This design was run with modified .lib files in place of the original ASAP7 PDK's. Gate delays, capacitances and power were changed (see the excerpt below), so these are not the results of the original ASAP7. The PDK's .lef, .gds and wire RC files are unchanged.

`src/rtl/uart_core_cfg.sv`:
```
// uart_core_cfg: UART with shared baud tick, runtime parity/stop config, TX and RX FSMs and an RX holding register
module uart_core_cfg #(
  parameter int DATA_W = 8,
  parameter int OVERSAMPLE = 16,
  parameter int DIV_W = 16
) (
  input  logic              clk,
  input  logic              rstb,
  input  logic [DIV_W-1:0]  baud_div,
  input  logic [1:0]        parity_mode,
  input  logic              stop2,
  input  logic              rx,
  output logic              tx,
  input  logic              wr_en,
  input  logic [DATA_W-1:0] wr_data,
  output logic              tx_busy,
  output logic              rx_valid,
  input  logic              rx_ready,
  output logic [DATA_W-1:0] rx_data,
  output logic              rx_parity_err,
  output logic              rx_frame_err,
  output logic              rx_overrun
);
  localparam int TW = $clog2(OVERSAMPLE);
  localparam int BW = $clog2(DATA_W);
  localparam logic [TW-1:0] T_LAST = TW'(OVERSAMPLE - 1);
  localparam logic [TW-1:0] T_HALF = TW'(OVERSAMPLE / 2 - 1);
  localparam logic [BW-1:0] B_LAST = BW'(DATA_W - 1);
  typedef enum logic [2:0] {IDLE, START, DATA, PARITY, STOP} state_t;
  logic [DIV_W-1:0] cnt;
  logic tick;
  assign tick = cnt >= baud_div;
  always_ff @(posedge clk or negedge rstb)
    if (!rstb) cnt <= '0;
    else cnt <= tick ? '0 : cnt + 1'b1;
  state_t tx_st;
  logic [DATA_W-1:0] tx_sh;
  logic [TW-1:0] tx_t;
  logic [BW-1:0] tx_b;
  logic tx_par, tx_has_par, tx_two, tx_end;
  assign tx_end = tick && tx_t == T_LAST;
  always_ff @(posedge clk or negedge rstb)
    if (!rstb) begin
      tx_st <= IDLE;
      tx_sh <= '0;
      tx_t <= '0;
      tx_b <= '0;
      tx_par <= 1'b0;
      tx_has_par <= 1'b0;
      tx_two <= 1'b0;
      tx <= 1'b1;
      tx_busy <= 1'b0;
    end else begin
      if (tick && tx_st != IDLE) tx_t <= tx_end ? '0 : tx_t + 1'b1;
      case (tx_st)
        IDLE:
          if (!tx_busy) begin
            if (wr_en) begin
              tx_busy <= 1'b1;
              tx_sh <= wr_data;
              tx_par <= ^wr_data ^ parity_mode[1];
              tx_has_par <= ^parity_mode;
              tx_two <= stop2;
            end
          end else if (tick) begin
            tx_st <= START;
            tx <= 1'b0;
            tx_t <= '0;
          end
        START:
          if (tx_end) begin
            tx_st <= DATA;
            tx <= tx_sh[0];
            tx_sh <= tx_sh >> 1;
            tx_b <= '0;
          end
        DATA:
          if (tx_end) begin
            if (tx_b == B_LAST) begin
              tx_st <= tx_has_par ? PARITY : STOP;
              tx <= tx_has_par ? tx_par : 1'b1;
              tx_b <= '0;
            end else begin
              tx <= tx_sh[0];
              tx_sh <= tx_sh >> 1;
              tx_b <= tx_b + 1'b1;
            end
          end
        PARITY:
          if (tx_end) begin
            tx_st <= STOP;
            tx <= 1'b1;
          end
        STOP:
          if (tx_end) begin
            if (tx_two && !tx_b[0]) tx_b[0] <= 1'b1;
            else begin
              tx_st <= IDLE;
              tx_busy <= 1'b0;
            end
          end
        default: tx_st <= IDLE;
      endcase
    end
  logic [1:0] rx_sync;
  logic rx_prev, rx_s;
  assign rx_s = rx_sync[1];
  always_ff @(posedge clk or negedge rstb)
    if (!rstb) begin
      rx_sync <= 2'b11;
      rx_prev <= 1'b1;
    end else begin
      rx_sync <= {rx_sync[0], rx};
      rx_prev <= rx_s;
    end
  state_t rx_st;
  logic [DATA_W-1:0] rx_sh;
  logic [TW-1:0] rx_t;
  logic [BW-1:0] rx_b;
  logic rx_has_par, rx_odd, rx_pbit, rx_done, rx_pe, rx_fe, rx_end;
  assign rx_end = tick && rx_t == T_LAST;
  always_ff @(posedge clk or negedge rstb)
    if (!rstb) begin
      rx_st <= IDLE;
      rx_sh <= '0;
      rx_t <= '0;
      rx_b <= '0;
      rx_has_par <= 1'b0;
      rx_odd <= 1'b0;
      rx_pbit <= 1'b0;
      rx_done <= 1'b0;
      rx_pe <= 1'b0;
      rx_fe <= 1'b0;
    end else begin
      rx_done <= 1'b0;
      if (tick && rx_st != IDLE) rx_t <= rx_end ? '0 : rx_t + 1'b1;
      case (rx_st)
        IDLE:
          if (rx_prev && !rx_s) begin
            rx_st <= START;
            rx_t <= '0;
          end
        START:
          if (tick && rx_t == T_HALF) begin
            rx_st <= rx_s ? IDLE : DATA;
            rx_t <= '0;
            rx_b <= '0;
            rx_has_par <= ^parity_mode;
            rx_odd <= parity_mode[1];
          end
        DATA:
          if (rx_end) begin
            rx_sh <= {rx_s, rx_sh[DATA_W-1:1]};
            rx_b <= rx_b + 1'b1;
            if (rx_b == B_LAST) rx_st <= rx_has_par ? PARITY : STOP;
          end
        PARITY:
          if (rx_end) begin
            rx_pbit <= rx_s;
            rx_st <= STOP;
          end
        STOP:
          if (rx_end) begin
            rx_st <= IDLE;
            rx_done <= 1'b1;
            rx_fe <= !rx_s;
            rx_pe <= rx_has_par && (^rx_sh ^ rx_pbit ^ rx_odd);
          end
        default: rx_st <= IDLE;
      endcase
    end
  always_ff @(posedge clk or negedge rstb)
    if (!rstb) begin
      rx_valid <= 1'b0;
      rx_data <= '0;
      rx_parity_err <= 1'b0;
      rx_frame_err <= 1'b0;
      rx_overrun <= 1'b0;
    end else begin
      rx_valid <= rx_done || (rx_valid && !rx_ready);
      rx_overrun <= rx_done && rx_valid && !rx_ready;
      rx_data <= rx_done ? rx_sh : rx_data;
      rx_parity_err <= rx_done ? rx_pe : rx_parity_err;
      rx_frame_err <= rx_done ? rx_fe : rx_frame_err;
    end
endmodule

```
`config.mk`:
```
export PLATFORM = asap7
export DESIGN_NAME = uart_core_cfg
export DESIGN_NICKNAME = d
export VERILOG_FILES = /design/src/rtl/uart_core_cfg.sv
export SDC_FILE = /design/constraint.sdc
export NUM_CORES = 1
export LEC_CHECK = 0
export BUFFER_PORTS_ARGS = -buffer_cell BUFx2_ASAP7_75t_R
export CORE_MARGIN = 3
export CORE_UTILIZATION = 55
export CORNER = WC
export CTS_CLUSTER_DIAMETER = 15
export CTS_CLUSTER_SIZE = 14
export DETAILED_ROUTE_END_ITERATION = 6
export PLACE_DENSITY = 0.82
export SYNTH_ARGS = -nofsm -noshare
export SYNTH_HDL_FRONTEND = slang
export SYNTH_SLANG_ARGS = --single-unit
export WC_NLDM_LIB_FILES = /design/modified/asap7sc7p5t_AO_RVT_SS_nldm_211120.lib /design/modified/asap7sc7p5t_INVBUF_RVT_SS_nldm_220122.lib /design/modified/asap7sc7p5t_OA_RVT_SS_nldm_211120.lib /design/modified/asap7sc7p5t_SIMPLE_RVT_SS_nldm_211120.lib /design/modified/asap7sc7p5t_SEQ_RVT_SS_nldm_220123.lib
```
`constraint.sdc`:
```
# times in ps, capacitances in fF
create_clock -name clk -period 690 [get_ports clk]
set_input_delay 0 -clock clk [delete_from_list [all_inputs] [get_ports clk]]
set_output_delay 0 -clock clk [all_outputs]
set_load 0.5 [all_outputs]
```
`asap7_excerpts/config.mk`:
```
# Some lines of asap7/config.mk
# The design's config.mk overrides what is set with ?=.
export DONT_USE_CELLS          = *x1p*_ASAP7* *xp*_ASAP7*
export DONT_USE_CELLS          += SDF* ICG*
export IO_PLACER_H             ?= M4
export IO_PLACER_V             ?= M5
export PLACE_DENSITY ?= 0.60
export MIN_ROUTING_LAYER       ?= M2
export MIN_CLK_ROUTING_LAYER   ?= M4
export MAX_ROUTING_LAYER       ?= M7
```
`asap7_excerpts/tech.lef`:
```
# Some lines of asap7/lef/asap7_tech_1x_201209.lef
LAYER M1
  TYPE ROUTING ;
  DIRECTION VERTICAL ;
  PITCH 0.036 ;
  WIDTH 0.018 ;
END M1
LAYER M2
  TYPE ROUTING ;
  DIRECTION HORIZONTAL ;
  WIDTH 0.018 ;
  PITCH 0.045 0.036 ;
END M2
LAYER M3
  TYPE ROUTING ;
  DIRECTION VERTICAL ;
  PITCH 0.036 ;
  WIDTH 0.018 ;
END M3
LAYER M4
  TYPE ROUTING ;
  DIRECTION HORIZONTAL ;
  PITCH 0.048 ;
  WIDTH 0.024 ;
END M4
LAYER M5
  TYPE ROUTING ;
  DIRECTION VERTICAL ;
  PITCH 0.048 ;
  WIDTH 0.024 ;
END M5
LAYER M6
  TYPE ROUTING ;
  DIRECTION HORIZONTAL ;
  PITCH 0.064 ;
  WIDTH 0.032 ;
END M6
LAYER M7
  TYPE ROUTING ;
  DIRECTION VERTICAL ;
  PITCH 0.064 ;
  WIDTH 0.032 ;
  TYPE ROUTING ;
  DIRECTION VERTICAL ;
END M7
# Some lines of asap7/lef/asap7sc7p5t_28_R_1x_220121a.lef
SITE asap7sc7p5t
  CLASS CORE ;
  SIZE 0.054 BY 0.270 ;
END asap7sc7p5t
```
`asap7_excerpts/setRC.tcl`:
```
# Some lines of asap7/setRC.tcl
# Resistance in kohm and capacitance in fF, per um of wire. Final timing uses extracted values instead.
set_layer_rc -layer M2 -resistance 4.62311E-02 -capacitance 1.84542E-01
set_layer_rc -layer M3 -resistance 3.63251E-02 -capacitance 1.53955E-01
set_layer_rc -layer M4 -resistance 2.03083E-02 -capacitance 1.89434E-01
set_layer_rc -layer M5 -resistance 1.93005E-02 -capacitance 1.71593E-01
set_layer_rc -layer M6 -resistance 1.18619E-02 -capacitance 1.76146E-01
set_layer_rc -layer M7 -resistance 1.25311E-02 -capacitance 1.47030E-01
set_wire_rc -signal -resistance 3.23151E-02 -capacitance 1.73323E-01
set_wire_rc -clock -resistance 5.13971E-02 -capacitance 1.44549E-01
```
`asap7_excerpts/modified/cells.lib`:
```
/* modified .lib (not the original values) */
/* An excerpt, not the whole library; the values are the modified ones that the flow read. It holds,
   for a selection of cell families, the type with the most total area after synthesis of the first
   run. It also covers part of the worst setup path after layout of the first run. Delay tables are
   given for some arcs of that path, cut to the rows and columns near its slews and loads. Where
   several tables fit an arc's edges, the slowest sets its delay; tables that set no delay on this
   path are left out. The other tables are samples, cut to their first index points. All files have
   the units and conditions of the first. Everything else is left out. */
/* /design/modified/asap7sc7p5t_AO_RVT_SS_nldm_211120.lib (modified) */
library (asap7sc7p5t_AO_RVT_SS_nldm_211120) {
  delay_model : table_lookup;
  capacitive_load_unit (1,ff);
  leakage_power_unit : "1pW";
  time_unit : "1ps";
  voltage_unit : "1V";
  nom_voltage : 0.63;
  lu_table_template (delay_template_7x7_x1) {
    variable_1 : input_net_transition;
    variable_2 : total_output_net_capacitance;
  }
  cell (AO21x1_ASAP7_75t_R) {
    area : 0.08748;
    leakage_power () {
      value : 813.741;
    }
    pin (Y) {
      direction : output;
      function : "(A1 * A2) + (B)";
      max_capacitance : 46.08;
      timing () {
        related_pin : "A1";
        timing_sense : positive_unate;
        timing_type : combinational;
        cell_rise (delay_template_7x7_x1) {
          index_1 ("5, 10");
          index_2 ("0.72, 1.44");
          values ( \
            "13.737, 16.6602", \
            "14.44, 17.3649" \
          );
        }
      }
    }
    pin (A1) {
      direction : input;
      capacitance : 0.684293;
    }
    pin (A2) {
      direction : input;
      capacitance : 0.702575;
    }
    pin (B) {
      direction : input;
      capacitance : 0.703758;
    }
  }
}
/* /design/modified/asap7sc7p5t_INVBUF_RVT_SS_nldm_220122.lib (modified) */
library (asap7sc7p5t_INVBUF_RVT_SS_nldm_211120) {
  lu_table_template (delay_template_7x7_x1) {
    variable_1 : input_net_transition;
    variable_2 : total_output_net_capacitance;
  }
  cell (BUFx2_ASAP7_75t_R) {
    area : 0.0729;
    leakage_power () {
      value : 942.95;
    }
    pin (Y) {
      direction : output;
      function : "A";
      max_capacitance : 92.16;
      timing () {
        related_pin : "A";
        timing_sense : positive_unate;
        timing_type : combinational;
        cell_rise (delay_template_7x7_x1) {
          index_1 ("5, 10");
          index_2 ("1.44, 2.88, 5.76");
          values ( \
            "22.2105, 27.0314, 35.8225", \
            "23.9368, 28.7793, 37.48" \
          );
        }
      }
    }
    pin (A) {
      direction : input;
      capacitance : 0.663515;
    }
  }
  cell (INVx1_ASAP7_75t_R) {
    area : 0.04374;
    leakage_power () {
      value : 572.798;
    }
    pin (Y) {
      direction : output;
      function : "!A";
      max_capacitance : 46.08;
      timing () {
        related_pin : "A";
        timing_sense : negative_unate;
        timing_type : combinational;
        cell_rise (delay_template_7x7_x1) {
          index_1 ("5, 10, 20");
          index_2 ("0.72, 1.44, 2.88");
          values ( \
            "8.94243, 13.161, 21.4908", \
            "10.535, 14.7826, 23.122", \
            "13.689, 18.0259, 26.384" \
          );
        }
      }
    }
    pin (A) {
      direction : input;
      capacitance : 0.769759;
    }
  }
}
/* /design/modified/asap7sc7p5t_OA_RVT_SS_nldm_211120.lib (modified) */
library (asap7sc7p5t_OA_RVT_SS_nldm_211120) {
  lu_table_template (delay_template_7x7_x1) {
    variable_1 : input_net_transition;
    variable_2 : total_output_net_capacitance;
  }
  power_lut_template (power_template_7x7_x1) {
    variable_1 : input_transition_time;
    variable_2 : total_output_net_capacitance;
  }
  cell (OA21x2_ASAP7_75t_R) {
    area : 0.10206;
    leakage_power () {
      value : 1946.63;
    }
    pin (Y) {
      direction : output;
      function : "(A1 * B) + (A2 * B)";
      max_capacitance : 92.16;
      timing () {
        related_pin : "B";
        timing_sense : positive_unate;
        timing_type : combinational;
        when : "(A1 * !A2)";
        cell_rise (delay_template_7x7_x1) {
          index_1 ("10, 20, 40");
          index_2 ("1.44, 2.88, 5.76");
          values ( \
            "16.0403, 18.8739, 23.838", \
            "17.2666, 20.1056, 25.0711", \
            "19.6919, 22.5292, 27.4939" \
          );
        }
      }
      internal_power () {
        related_pin : "B";
        when : "(!A1 * A2)";
        rise_power (power_template_7x7_x1) {
          index_1 ("5, 10, 20");
          index_2 ("1.44, 2.88");
          values ( \
            "0.177574, 0.185374", \
            "0.175089, 0.182615", \
            "0.170893, 0.177708" \
          );
        }
      }
    }
    pin (A1) {
      direction : input;
      capacitance : 0.733597;
    }
    pin (A2) {
      direction : input;
      capacitance : 0.776381;
    }
    pin (B) {
      direction : input;
      capacitance : 0.760199;
    }
  }
}
/* /design/modified/asap7sc7p5t_SIMPLE_RVT_SS_nldm_211120.lib (modified) */
library (asap7sc7p5t_SIMPLE_RVT_SS_nldm_211120) {
  lu_table_template (delay_template_7x7_x1) {
    variable_1 : input_net_transition;
    variable_2 : total_output_net_capacitance;
  }
  power_lut_template (power_template_7x7_x1) {
    variable_1 : input_transition_time;
    variable_2 : total_output_net_capacitance;
  }
  cell (AND2x2_ASAP7_75t_R) {
    area : 0.08748;
    leakage_power () {
      value : 1355.08;
    }
    pin (Y) {
      direction : output;
      function : "(A * B)";
      max_capacitance : 92.16;
      timing () {
        related_pin : "A";
        timing_sense : positive_unate;
        timing_type : combinational;
        cell_rise (delay_template_7x7_x1) {
          index_1 ("5, 10");
          index_2 ("1.44, 2.88, 5.76");
          values ( \
            "20.1154, 24.1488, 31.2528", \
            "21.1291, 25.1605, 32.2694" \
          );
        }
      }
    }
    pin (A) {
      direction : input;
      capacitance : 0.53252;
    }
    pin (B) {
      direction : input;
      capacitance : 0.583562;
    }
  }
  cell (MAJx2_ASAP7_75t_R) {
    area : 0.13122;
    leakage_power () {
      value : 1130.07;
    }
    pin (Y) {
      direction : output;
      function : "(A * B) + (A * C) + (B * C)";
      max_capacitance : 92.16;
      timing () {
        related_pin : "A";
        timing_sense : positive_unate;
        timing_type : combinational;
        cell_rise (delay_template_7x7_x1) {
          index_1 ("5, 10");
          index_2 ("1.44, 2.88, 5.76");
          values ( \
            "26.3193, 31.2076, 39.6727", \
            "27.5854, 32.4601, 40.9354" \
          );
        }
      }
    }
    pin (A) {
      direction : input;
      capacitance : 0.655938;
    }
    pin (B) {
      direction : input;
      capacitance : 1.23455;
    }
    pin (C) {
      direction : input;
      capacitance : 1.04149;
    }
  }
  cell (NAND2x1_ASAP7_75t_R) {
    area : 0.08748;
    leakage_power () {
      value : 428.358;
    }
    pin (Y) {
      direction : output;
      function : "(!A) + (!B)";
      max_capacitance : 46.08;
      timing () {
        related_pin : "B";
        timing_sense : negative_unate;
        timing_type : combinational;
        cell_rise (delay_template_7x7_x1) {
          index_1 ("20, 40");
          index_2 ("0.72, 1.44");
          values ( \
            "10.0024, 12.7222", \
            "13.1701, 16.751" \
          );
        }
      }
    }
    pin (A) {
      direction : input;
      capacitance : 0.887903;
    }
    pin (B) {
      direction : input;
      capacitance : 0.887466;
    }
  }
  cell (NOR2x1_ASAP7_75t_R) {
    area : 0.08748;
    leakage_power () {
      value : 1122.6;
    }
    pin (Y) {
      direction : output;
      function : "(!A * !B)";
      max_capacitance : 46.08;
      timing () {
        related_pin : "A";
        timing_sense : negative_unate;
        timing_type : combinational;
        cell_rise (delay_template_7x7_x1) {
          index_1 ("5, 10, 20");
          index_2 ("0.72, 1.44, 2.88");
          values ( \
            "10.598, 14.132, 21.1231", \
            "11.8384, 15.3987, 22.4184", \
            "13.9857, 17.5726, 24.635" \
          );
        }
      }
    }
    pin (A) {
      direction : input;
      capacitance : 0.940205;
    }
    pin (B) {
      direction : input;
      capacitance : 0.955654;
    }
  }
  cell (OR3x1_ASAP7_75t_R) {
    area : 0.08748;
    leakage_power () {
      value : 684.992;
    }
    pin (Y) {
      direction : output;
      function : "(A) + (B) + (C)";
      max_capacitance : 46.08;
      internal_power () {
        related_pin : "C";
        rise_power (power_template_7x7_x1) {
          index_1 ("5, 10");
          index_2 ("0.72, 1.44, 2.88");
          values ( \
            "0.108672, 0.11257, 0.115645", \
            "0.1065, 0.110399, 0.113681" \
          );
        }
      }
    }
    pin (A) {
      direction : input;
      capacitance : 0.532704;
    }
    pin (B) {
      direction : input;
      capacitance : 0.495576;
    }
    pin (C) {
      direction : input;
      capacitance : 0.496081;
    }
  }
  cell (OR5x1_ASAP7_75t_R) {
    area : 0.11664;
    pin (Y) {
      direction : output;
      function : "(A) + (B) + (C) + (D) + (E)";
      max_capacitance : 46.08;
      timing () {
        related_pin : "E";
        timing_sense : positive_unate;
        timing_type : combinational;
        cell_fall (delay_template_7x7_x1) {
          index_1 ("5, 10, 20");
          index_2 ("1.44, 2.88, 5.76, 11.52");
          values ( \
            "44.3062, 50.6869, 60.9632, 78.611", \
            "44.9707, 51.3541, 61.6404, 79.2579", \
            "46.053, 52.4234, 62.7239, 80.3478" \
          );
        }
      }
    }
    pin (A) {
      direction : input;
      capacitance : 0.468566;
    }
    pin (B) {
      direction : input;
      capacitance : 0.421697;
    }
    pin (C) {
      direction : input;
      capacitance : 0.420198;
    }
    pin (D) {
      direction : input;
      capacitance : 0.42144;
    }
    pin (E) {
      direction : input;
      capacitance : 0.45752;
    }
  }
  cell (TIEHIx1_ASAP7_75t_R) {
    area : 0.04374;
    leakage_power () {
      value : 0.58683;
    }
    pin (H) {
      direction : output;
      function : "1";
    }
  }
  cell (XNOR2x1_ASAP7_75t_R) {
    area : 0.17496;
    pin (Y) {
      direction : output;
      function : "(A * B) + (!A * !B)";
      max_capacitance : 46.08;
      timing () {
        related_pin : "B";
        timing_sense : positive_unate;
        timing_type : combinational;
        when : "A";
        cell_fall (delay_template_7x7_x1) {
          index_1 ("40, 80");
          index_2 ("0.72, 1.44");
          values ( \
            "20.3449, 22.3566", \
            "25.4659, 27.5285" \
          );
        }
      }
    }
    pin (A) {
      direction : input;
      capacitance : 1.35131;
    }
    pin (B) {
      direction : input;
      capacitance : 1.35986;
    }
  }
  cell (XNOR2x2_ASAP7_75t_R) {
    area : 0.16038;
    leakage_power () {
      value : 1574.38;
    }
    pin (Y) {
      direction : output;
      function : "(A * B) + (!A * !B)";
      max_capacitance : 92.16;
    }
    pin (A) {
      direction : input;
      capacitance : 0.875125;
    }
    pin (B) {
      direction : input;
      capacitance : 0.833027;
    }
  }
}
/* /design/modified/asap7sc7p5t_SEQ_RVT_SS_nldm_220123.lib (modified) */
library (asap7sc7p5t_SEQ_RVT_SS_nldm_220123) {
  lu_table_template (delay_template_7x7) {
    variable_1 : input_net_transition;
    variable_2 : total_output_net_capacitance;
  }
  power_lut_template (passive_power_template_7x1) {
    variable_1 : input_transition_time;
  }
  cell (DFFASRHQNx1_ASAP7_75t_R) {
    area : 0.37908;
    leakage_power () {
      value : 2122.33;
    }
    pin (QN) {
      direction : output;
      function : "IQN";
      max_capacitance : 46.08;
      timing () {
        related_pin : "CLK";
        timing_sense : non_unate;
        timing_type : rising_edge;
        cell_fall (delay_template_7x7) {
          index_1 ("40, 80");
          index_2 ("5.76, 11.52, 23.04");
          values ( \
            "97.1834, 120.412, 161.69", \
            "105.046, 128.279, 169.52" \
          );
        }
      }
    }
    pin (CLK) {
      direction : input;
      capacitance : 0.611915;
      internal_power () {
        when : "(!D * !RESETN * !SETN * !QN)";
        rise_power (passive_power_template_7x1) {
          index_1 ("5, 10");
          values ( \
            "0.229249, 0.227552" \
          );
        }
      }
    }
    pin (D) {
      direction : input;
      capacitance : 0.744214;
    }
    pin (RESETN) {
      direction : input;
      capacitance : 0.992675;
    }
    pin (SETN) {
      direction : input;
      capacitance : 1.44724;
    }
    ff (IQN,IQNN) {
      clear : "!SETN";
      clocked_on : "CLK";
      next_state : "!D";
      preset : "!RESETN";
    }
  }
}
```
(results with the modified .lib)
; ---- After elaboration in Yosys (flattened, before gate mapping)
; Cells that the tools add are included.
; W data, S select, Z words.
[word_totals]
ff_bits = 78
out_inout_bits = 14
[classes]
add_sub_neg = 5
magnitude_cmp = 1
n_eq_ne = 31
muxes = 61
n_bitwise = 4
n_reduce_logical = 41
[op_table]
columns = op, count
row1 = $mux W3, 21
row2 = $mux W8, 5
row3 = $mux W4, 9
row4 = $ne A2 B2 Y1 const B, 18
row5 = $pmux W3 S5, 2
row6 = $pmux W8 S3, 1
row7 = $reduce_and A6 Y1, 3
row8 = $add A16 B1 Y16 const B, 1
row9 = $ge A16 B16 Y1, 1
row10 = $mux W16, 1
row11 = $reduce_xor A8 Y1, 2
row12 = $mux W1, 15
row13 = $eq A3 B2 Y1 const B, 4
row14 = $eq A3 B3 Y1 const B, 4
row15 = $reduce_and A3 Y1, 4
row16 = $reduce_bool A3 Y1, 4
row17 = $logic_and A1 B1 Y1, 11
row18 = $add A4 B1 Y4 const B, 2
row19 = $eq A4 B4 Y1 const B, 2
row20 = $pmux W4 S2, 1
row21 = $reduce_and A2 Y1, 4
row22 = $reduce_and A8 Y1, 1
row23 = $add A3 B1 Y3 const B, 2
row24 = $eq A3 B1 Y1 const B, 2
row25 = other kinds (16), 23

; ---- Logic depth before layout (Yosys ltp)
; Gate-level depths: netlist of the first run.
[logic_depth]
word_depth = 7
ltp_mapped = 8

; ---- Least setup slack after synthesis of the first run
; No wires, ideal clock.
[synth_path]
kind = reg-to-reg
start = reg cnt[13]
end = reg rx_has_par
arrival_ps = 331.8
setup_slack_ps = 335.3
stages_incl_launch_ff = 9
path_buffers = 1
synth_period_minus_slack_ps = 354.7
cell_sequence = DFFASRHQNx1 -> XNOR2x1 -> OR5x1 -> OR4x1 -> OA211x2 -> BUFx6f -> OR5x1 -> NAND2x1 -> OA21x2
[synth_via]
elab_chain_cells = 3
[synth_rtl]
columns = element, line
row1 = "start, declared", 30  ; logic [DIV_W-1:0] cnt;
row2 = "start signal, assigned", 35  ; else cnt <= tick ? '0 : cnt + 1'b1;
row3 = $ge A16 B16 Y1, 32  ; assign tick = cnt >= baud_div;
row4 = $logic_and A1 B1 Y1, 144  ; if (tick && rx_t == T_HALF) begin
row5 = $reduce_and A2 Y1 (no line), --
row6 = "end signal, assigned", 148  ; rx_has_par <= ^parity_mode;
row7 = "end, declared", 120  ; logic rx_has_par, rx_odd, rx_pbit, rx_done, rx_pe, rx_fe, rx_end;
; Every way passes these cells.
; A chain may end at the register's enable or synchronous reset.

; ---- Final worst setup path of the first run
[layout_path]
start = reg cnt[13]
end = reg rx_odd
[layout_via]
elab_chain_cells = 3
[layout_rtl]
columns = element, line
row1 = $ge A16 B16 Y1, 32
row2 = $logic_and A1 B1 Y1, 144
row3 = $reduce_and A2 Y1 (no line), --
row4 = "end signal, assigned", 149  ; rx_odd <= parity_mode[1];
row5 = "end, declared", 120
; Every way passes these cells.

; ---- The excerpt's cells in the synthesized netlist of the first run
[synth_cells_by_type]
columns = lib_cell, count, total_area_um2
row1 = DFFASRHQNx1, 78, 29.568
row2 = OA21x2, 48, 4.899
row3 = OR3x1, 37, 3.237
row4 = XNOR2x2, 20, 3.208
row5 = NAND2x1, 32, 2.799
row6 = AO21x1, 26, 2.274
row7 = INVx1, 52, 2.274
row8 = NOR2x1, 22, 1.925
row9 = AND2x2, 20, 1.750
row10 = OR5x1, 10, 1.166
row11 = XNOR2x1, 3, 0.525
row12 = BUFx2, 7, 0.510
row13 = MAJx2, 2, 0.262
row14 = TIEHIx1, 1, 0.044
row15 = other types (23), 108, 12.830
row16 = all cells, 466, 67.272

; ---- Cell delays on the worst setup path of the routed design of the first run
; With extracted wires. A load is pins plus wire; the timer also models wire resistance, so a delay can differ from the table's value at that load.
[layout_launch]
kind = reg-to-reg
launch_clock_arrival_ps = 91.1
[layout_path_arcs]
columns = lib_cell, pins, edges, input_wire_delay_ps, in_slew_ps, fanout, output_load_fF, arc_delay_ps
row1 = DFFASRHQNx1, CLK to QN, rise to fall, 0.0, 43.6, 6, 5.93, 98.3
row2 = XNOR2x1, B to Y, fall to fall, 0.5, 64.3, 1, 0.52, 22.9
row3 = OR5x1, E to Y, fall to fall, 0.0, 12.5, 4, 3.30, 52.9
row4 = OR4x1, C to Y, fall to fall, 0.5, 31.3, 1, 0.77, 34.8
row5 = OA211x2, A2 to Y, fall to fall, 0.1, 12.9, 52, 39.38, 69.9
row6 = OR5x1, C to Y, fall to fall, 5.0, 114.4, 4, 3.70, 61.4
row7 = NAND2x1, B to Y, fall to rise, 0.1, 34.1, 1, 0.87, 12.9
row8 = OA21x2, B to Y, rise to rise, 0.1, 16.5, 1, 0.80, 15.6
row9 = BUFx2, A to Y, rise to rise, 0.1, 7.2, 1, 1.12, 21.8
[layout_capture]
arrival_ps = 488.1
required_ps = 758.1
setup_slack_ps = 270.0

(results with the modified .lib)
==> out/qor.log, run 1 <==
INFO  critical_path  worst-path-max-fanout=52
INFO  timing         timing.final.crit_period=420.0ps
INFO  cells_and_area insertedDiodeCount=0
INFO  global_route   wire_length_of_the_first_global_routing_pass=2009um
INFO  timing         tightest_slew=228.6ps
INFO  synth          register_bit_total_from_synthesis=78
INFO  global_route   grt-ovfl-total=0
INFO  synth          post_synth_xor_area_fraction=7.694%
INFO  clock_tree     post-cts-setup-buffers=0
INFO  detailed_routing detail-route-antenna-nets=0
INFO  detailed_routing dr_total_vias=4,731
INFO  timing         rsz0062_at_grt=false
INFO  power_and_ir_drop irDropWorstVdd=2.068mV
INFO  clock_tree     ctsHoldBuffers=51
INFO  synth          area_fraction_in_and_or_nand_and_nor_cells_after_synthesis=22.28%
INFO  detailed_routing per_cell_routed_wire_length=1.675um
INFO  power_and_ir_drop seq_power_share=38.7%
INFO  detailed_routing drt_drc_violations_left=0
INFO  power_and_ir_drop internal-power=0.1727mW
INFO  timing         final_critical_path_setup_slack=270.0ps
INFO  synth          synth-compound-area-share=20.13%
INFO  synth          synthesis.area_per_instance=0.1444um2
INFO  clock_tree     tritoncts_clock_tree=done
INFO  power_and_ir_drop clock_share_of_power=27.1%
INFO  power_and_ir_drop total_leakage_power=507.3nW
INFO  critical_path  ff2ff_path_depth=8
INFO  cells_and_area sequential_cell_area=29.57um2
INFO  clock_tree     clock_sink_count=78
INFO  timing         tns=0ps
INFO  power_and_ir_drop power_per_cell_area=3447nW/um2
INFO  detailed_routing drtPass1Iterations=4
INFO  timing         period_utilisation_layout=60.87%
INFO  timing         drv_slew=0
INFO  floorplanning  floorplan.core_area=119.0um2
INFO  critical_path  setup.worst_path.end_class=flip-flop
INFO  critical_path  r2r-end=rx_odd
INFO  floorplanning  initial_core_util=56.54%
INFO  detailed_routing detail_route.wirelength=1211um
INFO  synth          largest_family_of_logic_cells_by_synthesized_area=simple AND/OR/NAND/NOR gates
INFO  detailed_routing vias_per_cell=6.544
INFO  power_and_ir_drop power_frac_comb=34.2%
INFO  synth          synth_async_sr_flop_share=100.0%
INFO  clock_tree     clk_path_buf_depth=2
INFO  timing         setup_viol=0
INFO  floorplanning  floorplan.io_pins=46
INFO  timing         max_transition_margin=28.56%
INFO  synth          synth_top_flop_cell=DFFASRHQNx1_ASAP7_75t_R
INFO  critical_path  worstSetupPathType=flip-flop to flip-flop
INFO  clock_tree     clk_pin_slew_worst_paths=45ps
INFO  synth          synthesis.instances=466
INFO  synth          synth_top_cells_by_area=DFFASRHQNx1_ASAP7_75t_R, OA21x2_ASAP7_75t_R, OR3x1_ASAP7_75t_R, XNOR2x2_ASAP7_75t_R, NAND2x1_ASAP7_75t_R
INFO  cells_and_area area_growth_syn_to_layout=19.68%
INFO  run_status     status=completed
INFO  global_route   grt_start_max_net_pins=53
INFO  place          dp_slack=305.2ps
INFO  synth          post-synth-top-area-cell=DFFASRHQNx1_ASAP7_75t_R
INFO  global_route   number_of_global_route_vias_before_repair=4,451
INFO  cells_and_area layout.filler_cells=605
INFO  clock_tree     htree_levels=3
INFO  synth          summed_instance_area_of_the_synthesized_netlist=67.27um2
INFO  place          detailed_place_hpwl=907.9um
INFO  floorplanning  die_width=17.06um
INFO  synth          synth-seq-area-share=43.95%
INFO  clock_tree     numCtsBuffers=9
INFO  global_route   gr-usage-all-layers=5.149%
INFO  timing         final.setup_skew=8.455ps
INFO  synth          ys_top_cells_by_count=DFFASRHQNx1_ASAP7_75t_R, INVx1_ASAP7_75t_R, OA21x2_ASAP7_75t_R, OR3x1_ASAP7_75t_R, NAND2x1_ASAP7_75t_R
INFO  synth          post_synth_top_area_share=43.95%
INFO  cells_and_area layout-drive-gt1-share=37.17%
INFO  power_and_ir_drop switching_share=37.58%
INFO  synth          distinct_cell_type_count_of_the_synthesized_netlist=37
INFO  min_path       holdCritPathClass=primary input to flip-flop
INFO  critical_path  nature_of_the_critical_path_startpoint=flip-flop
INFO  synth          most_instantiated_library_cell_after_synthesis=DFFASRHQNx1_ASAP7_75t_R
INFO  cells_and_area final_nets=670
INFO  floorplanning  floorplan.rows=40
INFO  place          final_weighted_congestion_in_routability_driven_placement=0.5713
INFO  floorplanning  dieArea=291.0um2
INFO  clock_tree     clk-insertion-delay-late=92ps
INFO  synth          synth_warnings=1
INFO  critical_path  worstPathRequired=758ps
INFO  timing         timing_hold_violations_final=0
INFO  power_and_ir_drop totalPowerFinal=0.2775mW
INFO  critical_path  reg2reg_slack=270ps
INFO  clock_tree     clk_root_buffer_cell=BUFx4_ASAP7_75t_R
INFO  min_path       timing.hold.worst.start=rx
INFO  critical_path  crit-reg2reg-launch=cnt[13]
INFO  min_path       hold_depth=5
INFO  run            drv.max_cap_violation_count=0
INFO  critical_path  worst-endpoint-arrival=488ps
INFO  power_and_ir_drop p_switching=0.1043mW
INFO  floorplanning  die_h=17.06um
INFO  place          port_buffers=45
INFO  detailed_routing iter_0_drt_violations=94
INFO  min_path       holdPathEnd=rx_sync[0]
INFO  timing         maxClockFrequency=2381MHz
INFO  cells_and_area multiInputGateArea=33.97um2
INFO  synth          post_synthesis_adder_cell_area_fraction=0.3901%
==> cell type report <==
type | instances | area share, %
clock buffers | 9 | 1.141
clock inverters | 7 | 0.7425
inverters | 54 | 2.970
multi-input cells | 319 | 42.19
flip-flops and latches | 78 | 36.73
well taps | 80 | 2.897
tie cells | 78 | 4.238
repair buffers | 98 | 9.091
==> sequential cells by signal, indices dropped and copies added, names as in the netlist, 2 cells and up <==
signal / count
tx_t: 4
tx_sh: 8
rx_sync: 2
rx_st: 3
rx_data: 8
rx_t: 4
cnt: 16
rx_sh: 8
tx_st: 3
rx_b: 3
tx_b: 3
==> worst max path at each step <==
stage            start         end  slack [ps]  cells past startpoint
6_report       cnt[13]      rx_odd         270                      8
5_1_grt        cnt[13]      rx_odd         263                      8
4_1_cts        cnt[13]      rx_odd         273                      8
3_5_place_dp   cnt[13]  rx_has_par         305                      7
3_3_place_gp   cnt[13]       rx_pe         311                      7
2_1_floorplan  cnt[13]  rx_has_par         335                      8
==> power groups by stage <==
stage | Clock (mW) | Combinational [mW] | Sequential, mW
finish | 0.0753 | 0.0949 | 0.107
global route | 0.0794 | 0.0992 | 0.108
CTS | 0.0765 | 0.0947 | 0.107
detailed placement | 0 | 0.0900 | 0.110
global placement | 0 | 0.0887 | 0.109
floorplan | 0 | 0.0813 | 0.106
==> critical path, cell delays in order (launching register included) <==
cell and delay [ps]:
DFFASRHQNx1_ASAP7_75t_R 98, XNOR2x1_ASAP7_75t_R 23, OR5x1_ASAP7_75t_R 53, OR4x1_ASAP7_75t_R 35, OA211x2_ASAP7_75t_R 70, OR5x1_ASAP7_75t_R 61
NAND2x1_ASAP7_75t_R 13, OA21x2_ASAP7_75t_R 16, BUFx2_ASAP7_75t_R 22
==> cells by family (layout without fill, tap and decap cells) <==
| logic type | after synthesis | in the layout |
|---|---|---|
| fa+ha+maj | 2 | 2 |
| buf+inv | 68 | 168 |
| simple gates | 164 | 164 |
| other cells | 1 | 78 |
| flops | 78 | 78 |
| xor+xnor | 32 | 32 |
| compound gates | 121 | 121 |
==> metal layers <==
metal / vias up / wire length [um] / track usage, %
M7: - / 0 / 0
M2: 2599 / 446 / 11.27
M3: 237 / 592 / 10.07
M4: 31 / 130 / 2.012
M6: 0 / 0 / 0
M5: 0 / 42 / 1.753
M1: 1864 / - / -
==> per-stage QoR <==
step	util [%]	hold WS (ps)	std cells	area [um2]
2_1_floorplan	-	-30.42	543	70.64
3_3_place_gp	63.13	10.36	655	75.10
3_5_place_dp	63.13	10.14	655	75.10
4_1_cts	67.61	1.323	722	80.44
5_1_grt	67.67	2.091	723	80.51
6_report	67.67	5.094	723	80.51
==> cell usage in the layout, fill, tap and decap left out, types with 2 or more instances in the layout <==
cell,instances
AO221x1_ASAP7_75t_R,2
AOI21x1_ASAP7_75t_R,10
INVx2_ASAP7_75t_R,2
OA211x2_ASAP7_75t_R,6
OAI22x1_ASAP7_75t_R,6
AND2x2_ASAP7_75t_R,20
OR4x1_ASAP7_75t_R,14
TIEHIx1_ASAP7_75t_R,78
OA21x2_ASAP7_75t_R,48
OA22x2_ASAP7_75t_R,3
INVx1_ASAP7_75t_R,52
OR5x1_ASAP7_75t_R,10
OR2x2_ASAP7_75t_R,8
NAND2x1_ASAP7_75t_R,32
AO211x2_ASAP7_75t_R,2
NOR2x1_ASAP7_75t_R,22
AND3x1_ASAP7_75t_R,18
INVx3_ASAP7_75t_R,3
INVx5_ASAP7_75t_R,2
XNOR2x1_ASAP7_75t_R,3
XNOR2x2_ASAP7_75t_R,20
MAJx2_ASAP7_75t_R,2
DFFASRHQNx1_ASAP7_75t_R,78
OAI21x1_ASAP7_75t_R,12
XOR2x2_ASAP7_75t_R,9
INVx4_ASAP7_75t_R,2
BUFx4_ASAP7_75t_R,10
AO21x1_ASAP7_75t_R,26
BUFx2_ASAP7_75t_R,95
OR3x1_ASAP7_75t_R,37
Note: power is estimated with default switching activity, not from simulation.
==> run 2: changes to the inputs <==
- clock period: 690 -> 433 ps (I/O delays scaled with it)
(results with the modified .lib)
==> out/qor.log, run 2 (same netlist as run 1, synthesis figures left out) <==
INFO  run_status     status=completed [unchanged]
INFO  timing         hold_ws=6.522ps [was 5.094 ps]
INFO  timing         rsz0062_at_grt=false [unchanged]
INFO  power_and_ir_drop irDropWorstVdd=3.255mV [was 2.068 mV]
INFO  timing         final.setup_skew=7.872ps [was 8.455 ps]
INFO  floorplanning  floorplan.rows=40 [unchanged]
INFO  floorplanning  initial_core_util=56.54% [unchanged]
INFO  clock_tree     tritoncts_clock_tree=done [unchanged]
INFO  detailed_routing vias_per_cell=6.566 [was 6.544]
INFO  detailed_routing routed_m2_length=447um [was 446 um]
INFO  global_route   gr-usage-all-layers=5.298% [was 5.149%]
INFO  critical_path  worst-path-max-fanout=37 [was 52]
INFO  timing         max_transition_margin=28.88% [was 28.56%]
INFO  place          detailed_place_hpwl=923.4um [was 907.9 um]
INFO  critical_path  nature_of_the_critical_path_startpoint=flip-flop [unchanged]
INFO  critical_path  setup.worst_path.end_class=flip-flop [unchanged]
INFO  timing         period_utilisation_layout=94.25% [was 60.87%]
INFO  clock_tree     clk_pin_slew_worst_paths=42ps [was 45 ps]
INFO  min_path       hold_depth=5 [unchanged]
INFO  clock_tree     ctsHoldBuffers=53 [was 51]
INFO  detailed_routing detail-route-antenna-nets=0 [unchanged]
INFO  detailed_routing drt_drc_violations_left=0 [unchanged]
INFO  critical_path  worst-endpoint-arrival=475ps [was 488 ps]
INFO  floorplanning  floorplan.io_pins=46 [unchanged]
INFO  critical_path  path_depth=8 [unchanged]
INFO  clock_tree     numCtsBuffers=9 [unchanged]
INFO  floorplanning  die_width=17.06um [unchanged]
INFO  clock_tree     clk-insertion-delay-late=91ps [was 92 ps]
INFO  cells_and_area layout.filler_cells=589 [was 605]
INFO  clock_tree     clock_sink_count=78 [unchanged]
INFO  critical_path  cell_by_cell_listing_of_the_critical_path=XNOR2x1 -> OR5x1 -> OR4x1 -> OA211x2 -> OR5x1 -> NAND2x1 -> OA21x2 -> BUFx2 [unchanged]
INFO  clock_tree     clk_root_buffer_cell=BUFx4_ASAP7_75t_R [unchanged]
INFO  floorplanning  die_h=17.06um [unchanged]
INFO  critical_path  critical_path.slowest_cell=DFFASRHQNx1_ASAP7_75t_R [unchanged]
INFO  timing         timing_hold_violations_final=0 [unchanged]
INFO  global_route   wire_length_of_the_first_global_routing_pass=2064um [was 2009 um]
INFO  place          final_weighted_congestion_in_routability_driven_placement=0.5729 [was 0.5713]
INFO  cells_and_area registers.top_by_ff_count=cnt [unchanged]
INFO  clock_tree     htree_levels=3 [unchanged]
INFO  timing         setup_viol=0 [unchanged]
INFO  detailed_routing wl_m4=156um [was 130 um]
INFO  global_route   grt_start_max_net_pins=40 [was 53]
INFO  power_and_ir_drop power_per_cell_area=5495nW/um2 [was 3447 nW/um2]
INFO  critical_path  path_common_cell=OR5x1_ASAP7_75t_R [unchanged]
INFO  min_path       holdCritPathClass=primary input to flip-flop [unchanged]
INFO  timing         timing.final.crit_period=408.1ps [was 420.0 ps]
INFO  detailed_routing iter_0_drt_violations=107 [was 94]
INFO  critical_path  worstPathRequired=500ps [was 758 ps]
INFO  timing         drv_slew=0 [unchanged]
INFO  floorplanning  dieArea=291.0um2 [unchanged]
INFO  detailed_routing dr_total_vias=4,767 [was 4,731]
INFO  critical_path  reg2reg_slack=25ps [was 270 ps]
INFO  critical_path  worstSetupPathType=flip-flop to flip-flop [unchanged]
INFO  floorplanning  floorplan.core_area=119.0um2 [unchanged]
INFO  cells_and_area flip_flop_count_of_the_largest_register_after_layout=16 [unchanged]
INFO  detailed_routing drtPass1Iterations=4 [unchanged]
INFO  timing         tns=0ps [unchanged]
INFO  timing         tightest_slew=227.6ps [was 228.6 ps]
INFO  place          numPlacedInstances=657 [was 655]
INFO  cells_and_area layout-drive-gt1-share=37.46% [was 37.17%]
INFO  power_and_ir_drop total_leakage_power=508.4nW [was 507.3 nW]
INFO  cells_and_area layout.cells.most_common_list=BUFx2_ASAP7_75t_R, DFFASRHQNx1_ASAP7_75t_R, TIEHIx1_ASAP7_75t_R, INVx1_ASAP7_75t_R, OA21x2_ASAP7_75t_R [unchanged]
INFO  critical_path  ff2ff_path_depth=8 [unchanged]
INFO  cells_and_area mostFrequentLayoutCell=BUFx2_ASAP7_75t_R [unchanged]
INFO  clock_tree     post-cts-setup-buffers=0 [unchanged]
INFO  global_route   grt-ovfl-total=0 [unchanged]
INFO  critical_path  slowest_delay=97ps [was 98 ps]
INFO  cells_and_area insertedDiodeCount=0 [unchanged]
INFO  detailed_routing top_layer=M5 [unchanged]
INFO  place          port_buffers=45 [unchanged]
INFO  cells_and_area final_nets=673 [was 670]
INFO  critical_path  worst-path-buf-inv=1 [unchanged]
INFO  timing         maxClockFrequency=2450MHz [was 2381 MHz]
INFO  detailed_routing per_cell_routed_wire_length=1.708um [was 1.675 um]
INFO  critical_path  crit_family=simple AND/OR/NAND/NOR gates [unchanged]
INFO  cells_and_area fin_cells=726 [was 723]
INFO  clock_tree     clk_path_buf_depth=2 [unchanged]
INFO  run            drv.max_cap_violation_count=0 [unchanged]
INFO  cells_and_area area_growth_syn_to_layout=20.05% [was 19.68%]
INFO  detailed_routing m3WireLength=599um [was 592 um]
INFO  global_route   number_of_global_route_vias_before_repair=4,371 [was 4,451]
INFO  detailed_routing detail_route.wirelength=1240um [was 1211 um]
## run 2: cell type report
| class | instances | area (um2) | area share (%) |
|---|---|---|---|
| Clock inverter | 5 | 0.4228 | 0.5236 |
| Inverter | 54 | 2.391 | 2.961 |
| Tap cell | 80 | 2.333 | 2.889 |
| Tie cell | 78 | 3.412 | 4.225 |
| Multi-Input combinational cell | 319 | 33.97 | 42.07 |
| Clock buffer | 11 | 1.108 | 1.372 |
| Timing Repair Buffer | 101 | 7.552 | 9.352 |
| Sequential cell | 78 | 29.57 | 36.61 |
## run 2: worst paths after layout
| path | startpoint | to |
|---|---|---|
| max | cnt[13] | rx_odd |
| min | wr_en | tx_par |
| max reg2reg | cnt[13] | rx_odd |
| min reg2reg | rx_sync[0] | rx_sync[1] |
| max in group asynchronous | rstb | cnt[12] |
| min in group asynchronous | rstb | tx |
## run 2: where the power goes
group	internal (mW)	switching, mW
Combinational	0.0877	0.0638
Sequential	0.147	0.0237
Clock	0.0450	0.0760
## run 2: layer usage
metal	GRT usage (%)	up-vias
M2	11.73	2582
M5	1.657	0
M3	10.27	289
M1	-	1872
M6	0	0
M4	2.175	24
M7	0	-
## run 2: worst register-to-register path, stage by stage (launching register included)
cell and delay (ps):
DFFASRHQNx1_ASAP7_75t_R 97, XNOR2x1_ASAP7_75t_R 24, OR5x1_ASAP7_75t_R 53, OR4x1_ASAP7_75t_R 35, OA211x2_ASAP7_75t_R 53, OR5x1_ASAP7_75t_R 73, NAND2x1_ASAP7_75t_R 13, OA21x2_ASAP7_75t_R 15
BUFx2_ASAP7_75t_R 21
## run 2: per-stage QoR
stage	area (um2)	utilization (%)	power [mW]	worst slack, ps
3_5_place_dp	75.26	63.26	0.3179	57.75
2_1_floorplan	70.64	-	0.2981	78.33
5_1_grt	80.76	67.88	0.4589	16.94
6_report	80.76	67.88	0.4438	24.91
3_3_place_gp	75.26	63.26	0.3158	62.93
4_1_cts	80.76	67.88	0.4445	32.04
==> run 3: changes to the inputs <==
- clock period: 433 -> 515 ps (I/O delays scaled with it)
(results with the modified .lib)
==> out/qor.log, run 3 (same netlist as run 1, synthesis figures left out) <==
INFO  critical_path  setup.worst_path.end_class=flip-flop [unchanged]
INFO  min_path       hold_depth=6 [was 5]
INFO  floorplanning  dieArea=291.0um2 [unchanged]
INFO  critical_path  worst-endpoint-arrival=492ps [was 475 ps]
INFO  cells_and_area mostFrequentLayoutCell=BUFx2_ASAP7_75t_R [unchanged]
INFO  clock_tree     htree_levels=3 [unchanged]
INFO  clock_tree     numCtsBuffers=9 [unchanged]
INFO  power_and_ir_drop p_switching=0.1453mW [was 0.1635 mW]
INFO  global_route   grt-ovfl-total=0 [unchanged]
INFO  floorplanning  initial_core_util=56.54% [unchanged]
INFO  cells_and_area fin_cells=733 [was 726]
INFO  timing         tightest_slew=233.6ps [was 227.6 ps]
INFO  cells_and_area registers.top_by_ff_count=cnt [unchanged]
INFO  power_and_ir_drop power_frac_comb=34.0% [was 34.2%]
INFO  clock_tree     clk-insertion-delay-late=94ps [was 91 ps]
INFO  timing         maxClockFrequency=2382MHz [was 2450 MHz]
INFO  place          detailed_place_hpwl=925.5um [was 923.4 um]
INFO  cells_and_area area_growth_syn_to_layout=21.20% [was 20.05%]
INFO  timing         max_transition_margin=27.01% [was 28.88%]
INFO  critical_path  critical_path.slowest_cell=DFFASRHQNx1_ASAP7_75t_R [unchanged]
INFO  critical_path  slowest_delay=98ps [was 97 ps]
INFO  critical_path  nature_of_the_critical_path_startpoint=flip-flop [unchanged]
INFO  floorplanning  floorplan.io_pins=46 [unchanged]
INFO  cells_and_area fin_area=81.53um2 [was 80.76 um2]
INFO  clock_tree     clk_pin_slew_worst_paths=45ps [was 42 ps]
INFO  cells_and_area insertedDiodeCount=0 [unchanged]
INFO  timing         setup_viol=0 [unchanged]
INFO  detailed_routing drt_drc_violations_left=0 [unchanged]
INFO  power_and_ir_drop totalPowerFinal=0.3794mW [was 0.4438 mW]
INFO  critical_path  cell_by_cell_listing_of_the_critical_path=XNOR2x1 -> OR5x1 -> OR4x1 -> OA211x2 -> OR5x1 -> NAND2x1 -> OA21x2 -> BUFx2 [unchanged]
INFO  global_route   grt_start_max_net_pins=53 [was 40]
INFO  floorplanning  die_width=17.06um [unchanged]
INFO  timing         final.setup_skew=8.791ps [was 7.872 ps]
INFO  detailed_routing detail_route.wirelength=1286um [was 1240 um]
INFO  timing         timing_hold_violations_final=0 [unchanged]
INFO  power_and_ir_drop clock_share_of_power=28.1% [was 27.3%]
INFO  clock_tree     post-cts-setup-buffers=0 [unchanged]
INFO  place          final_weighted_congestion_in_routability_driven_placement=0.5695 [was 0.5729]
INFO  critical_path  worstSetupPathType=flip-flop to flip-flop [unchanged]
INFO  global_route   number_of_global_route_vias_before_repair=4,588 [was 4,371]
INFO  place          dpl_cell_area=75.15um2 [was 75.26 um2]
INFO  floorplanning  floorplan.rows=40 [unchanged]
INFO  min_path       holdCritPathClass=primary input to flip-flop [unchanged]
INFO  critical_path  worstPathRequired=587ps [was 500 ps]
INFO  cells_and_area final_nets=680 [was 673]
INFO  cells_and_area flip_flop_count_of_the_largest_register_after_layout=16 [unchanged]
INFO  timing         hold_ws=4.032ps [was 6.522 ps]
INFO  power_and_ir_drop total_leakage_power=514.1nW [was 508.4 nW]
INFO  critical_path  crit_family=simple AND/OR/NAND/NOR gates [unchanged]
INFO  global_route   wire_length_of_the_first_global_routing_pass=2127um [was 2064 um]
INFO  run_status     status=completed [unchanged]
INFO  timing         period_utilisation_layout=81.51% [was 94.25%]
INFO  place          dp_slack=129.8ps [was 57.75 ps]
INFO  cells_and_area postLayoutCoreUtil=68.53% [was 67.88%]
INFO  clock_tree     ctsHoldBuffers=59 [was 53]
INFO  critical_path  ff2ff_path_depth=8 [unchanged]
INFO  floorplanning  floorplan.core_area=119.0um2 [unchanged]
INFO  detailed_routing dr_total_vias=4,867 [was 4,767]
INFO  clock_tree     clock_sink_count=78 [unchanged]
INFO  min_path       holdPathEnd=tx_par [unchanged]
INFO  timing         timing.final.crit_period=419.8ps [was 408.1 ps]
INFO  timing         drv_slew=0 [unchanged]
INFO  critical_path  worst-path-max-fanout=52 [was 37]
INFO  timing         final_critical_path_setup_slack=95.22ps [was 24.91 ps]
INFO  timing         tns=0ps [unchanged]
INFO  critical_path  worst-path-buf-inv=1 [unchanged]
INFO  cells_and_area layout-drive-gt1-share=38.13% [was 37.46%]
INFO  detailed_routing drtPass1Iterations=4 [unchanged]
INFO  critical_path  reg2reg_slack=95ps [was 25 ps]
INFO  run            drv.max_cap_violation_count=0 [unchanged]
INFO  critical_path  path_depth=8 [unchanged]
INFO  place          numPlacedInstances=656 [was 657]
INFO  detailed_routing detail-route-antenna-nets=0 [unchanged]
INFO  critical_path  r2r-end=rx_odd [unchanged]
INFO  critical_path  crit-reg2reg-launch=cnt[13] [unchanged]
INFO  detailed_routing per_cell_routed_wire_length=1.754um [was 1.708 um]
INFO  clock_tree     clk_path_buf_depth=2 [unchanged]
INFO  power_and_ir_drop seq_power_share=37.9% [was 38.5%]
INFO  power_and_ir_drop switching_share=38.29% [was 36.85%]
INFO  detailed_routing iter_0_drt_violations=179 [was 107]
INFO  power_and_ir_drop internal-power=0.2336mW [was 0.2797 mW]
INFO  min_path       timing.hold.worst.start=wr_data[5] [was wr_en]
INFO  cells_and_area layout.cells.most_common_list=BUFx2_ASAP7_75t_R, DFFASRHQNx1_ASAP7_75t_R, TIEHIx1_ASAP7_75t_R, INVx1_ASAP7_75t_R, OA21x2_ASAP7_75t_R [unchanged]
INFO  clock_tree     tritoncts_clock_tree=done [unchanged]
INFO  timing         rsz0062_at_grt=false [unchanged]
INFO  power_and_ir_drop irDropWorstVdd=2.689mV [was 3.255 mV]
INFO  power_and_ir_drop power_per_cell_area=4654nW/um2 [was 5495 nW/um2]
INFO  detailed_routing vias_per_cell=6.640 [was 6.566]
INFO  critical_path  path_common_cell=OR5x1_ASAP7_75t_R [unchanged]
INFO  floorplanning  die_h=17.06um [unchanged]
INFO  global_route   gr-usage-all-layers=5.495% [was 5.298%]
INFO  place          port_buffers=45 [unchanged]
INFO  clock_tree     clk_root_buffer_cell=BUFx4_ASAP7_75t_R [unchanged]
[run 3: changes by cell type in the layout (fill, tap and decap cells not counted)]
cell and change:
BUFx2_ASAP7_75t_R +7, BUFx4f_ASAP7_75t_R -1, BUFx5_ASAP7_75t_R -1, CKINVDCx5p33_ASAP7_75t_R +1
INVx4_ASAP7_75t_R -2, INVx6_ASAP7_75t_R +3
[run 3: worst reg2reg max path: stages (launching register included)]
cell,delay [ps]
DFFASRHQNx1_ASAP7_75t_R,98
XNOR2x1_ASAP7_75t_R,23
OR5x1_ASAP7_75t_R,53
OR4x1_ASAP7_75t_R,35
OA211x2_ASAP7_75t_R,70
OR5x1_ASAP7_75t_R,70
NAND2x1_ASAP7_75t_R,13
OA21x2_ASAP7_75t_R,15
BUFx2_ASAP7_75t_R,21
[run 3: power by group through the flow]
stage | registers (mW) | logic (mW) | clock network (mW)
after floorplan | 0.142 | 0.109 | 0
after global placement | 0.147 | 0.119 | 0
after detailed placement | 0.147 | 0.120 | 0
after CTS | 0.144 | 0.128 | 0.108
after global routing | 0.145 | 0.134 | 0.113
final | 0.144 | 0.129 | 0.107
[run 3: worst max-delay path by stage]
stage	endpoint	start	slack, ps
floorplan	rx_has_par	cnt[13]	160
global placement	rx_has_par	cnt[13]	136
detailed placement	rx_pe	cnt[13]	130
CTS	rx_odd	cnt[13]	99
global route	rx_odd	cnt[13]	85
finish	rx_odd	cnt[13]	95
[run 3: cell type report]
class                           instances  area [um2]
Clock inverter                          7      0.9185
Fill cell                             599       37.44
Tap cell                               80       2.333
Sequential cell                        78       29.57
Tie cell                               78       3.412
Timing Repair Buffer                  108       8.019
Inverter                               54       2.391
Multi-Input combinational cell        319       33.97
Clock buffer                            9      0.9185
[run 3: routing by layer]
metal | track usage (%) | vias up | wire length [um]
M1 | - | 1881 | -
M2 | 11.77 | 2678 | 457
M3 | 11.13 | 272 | 647
M4 | 2.379 | 36 | 145
M5 | 1.408 | 0 | 35
M6 | 0 | 0 | 0
M7 | 0 | - | 0
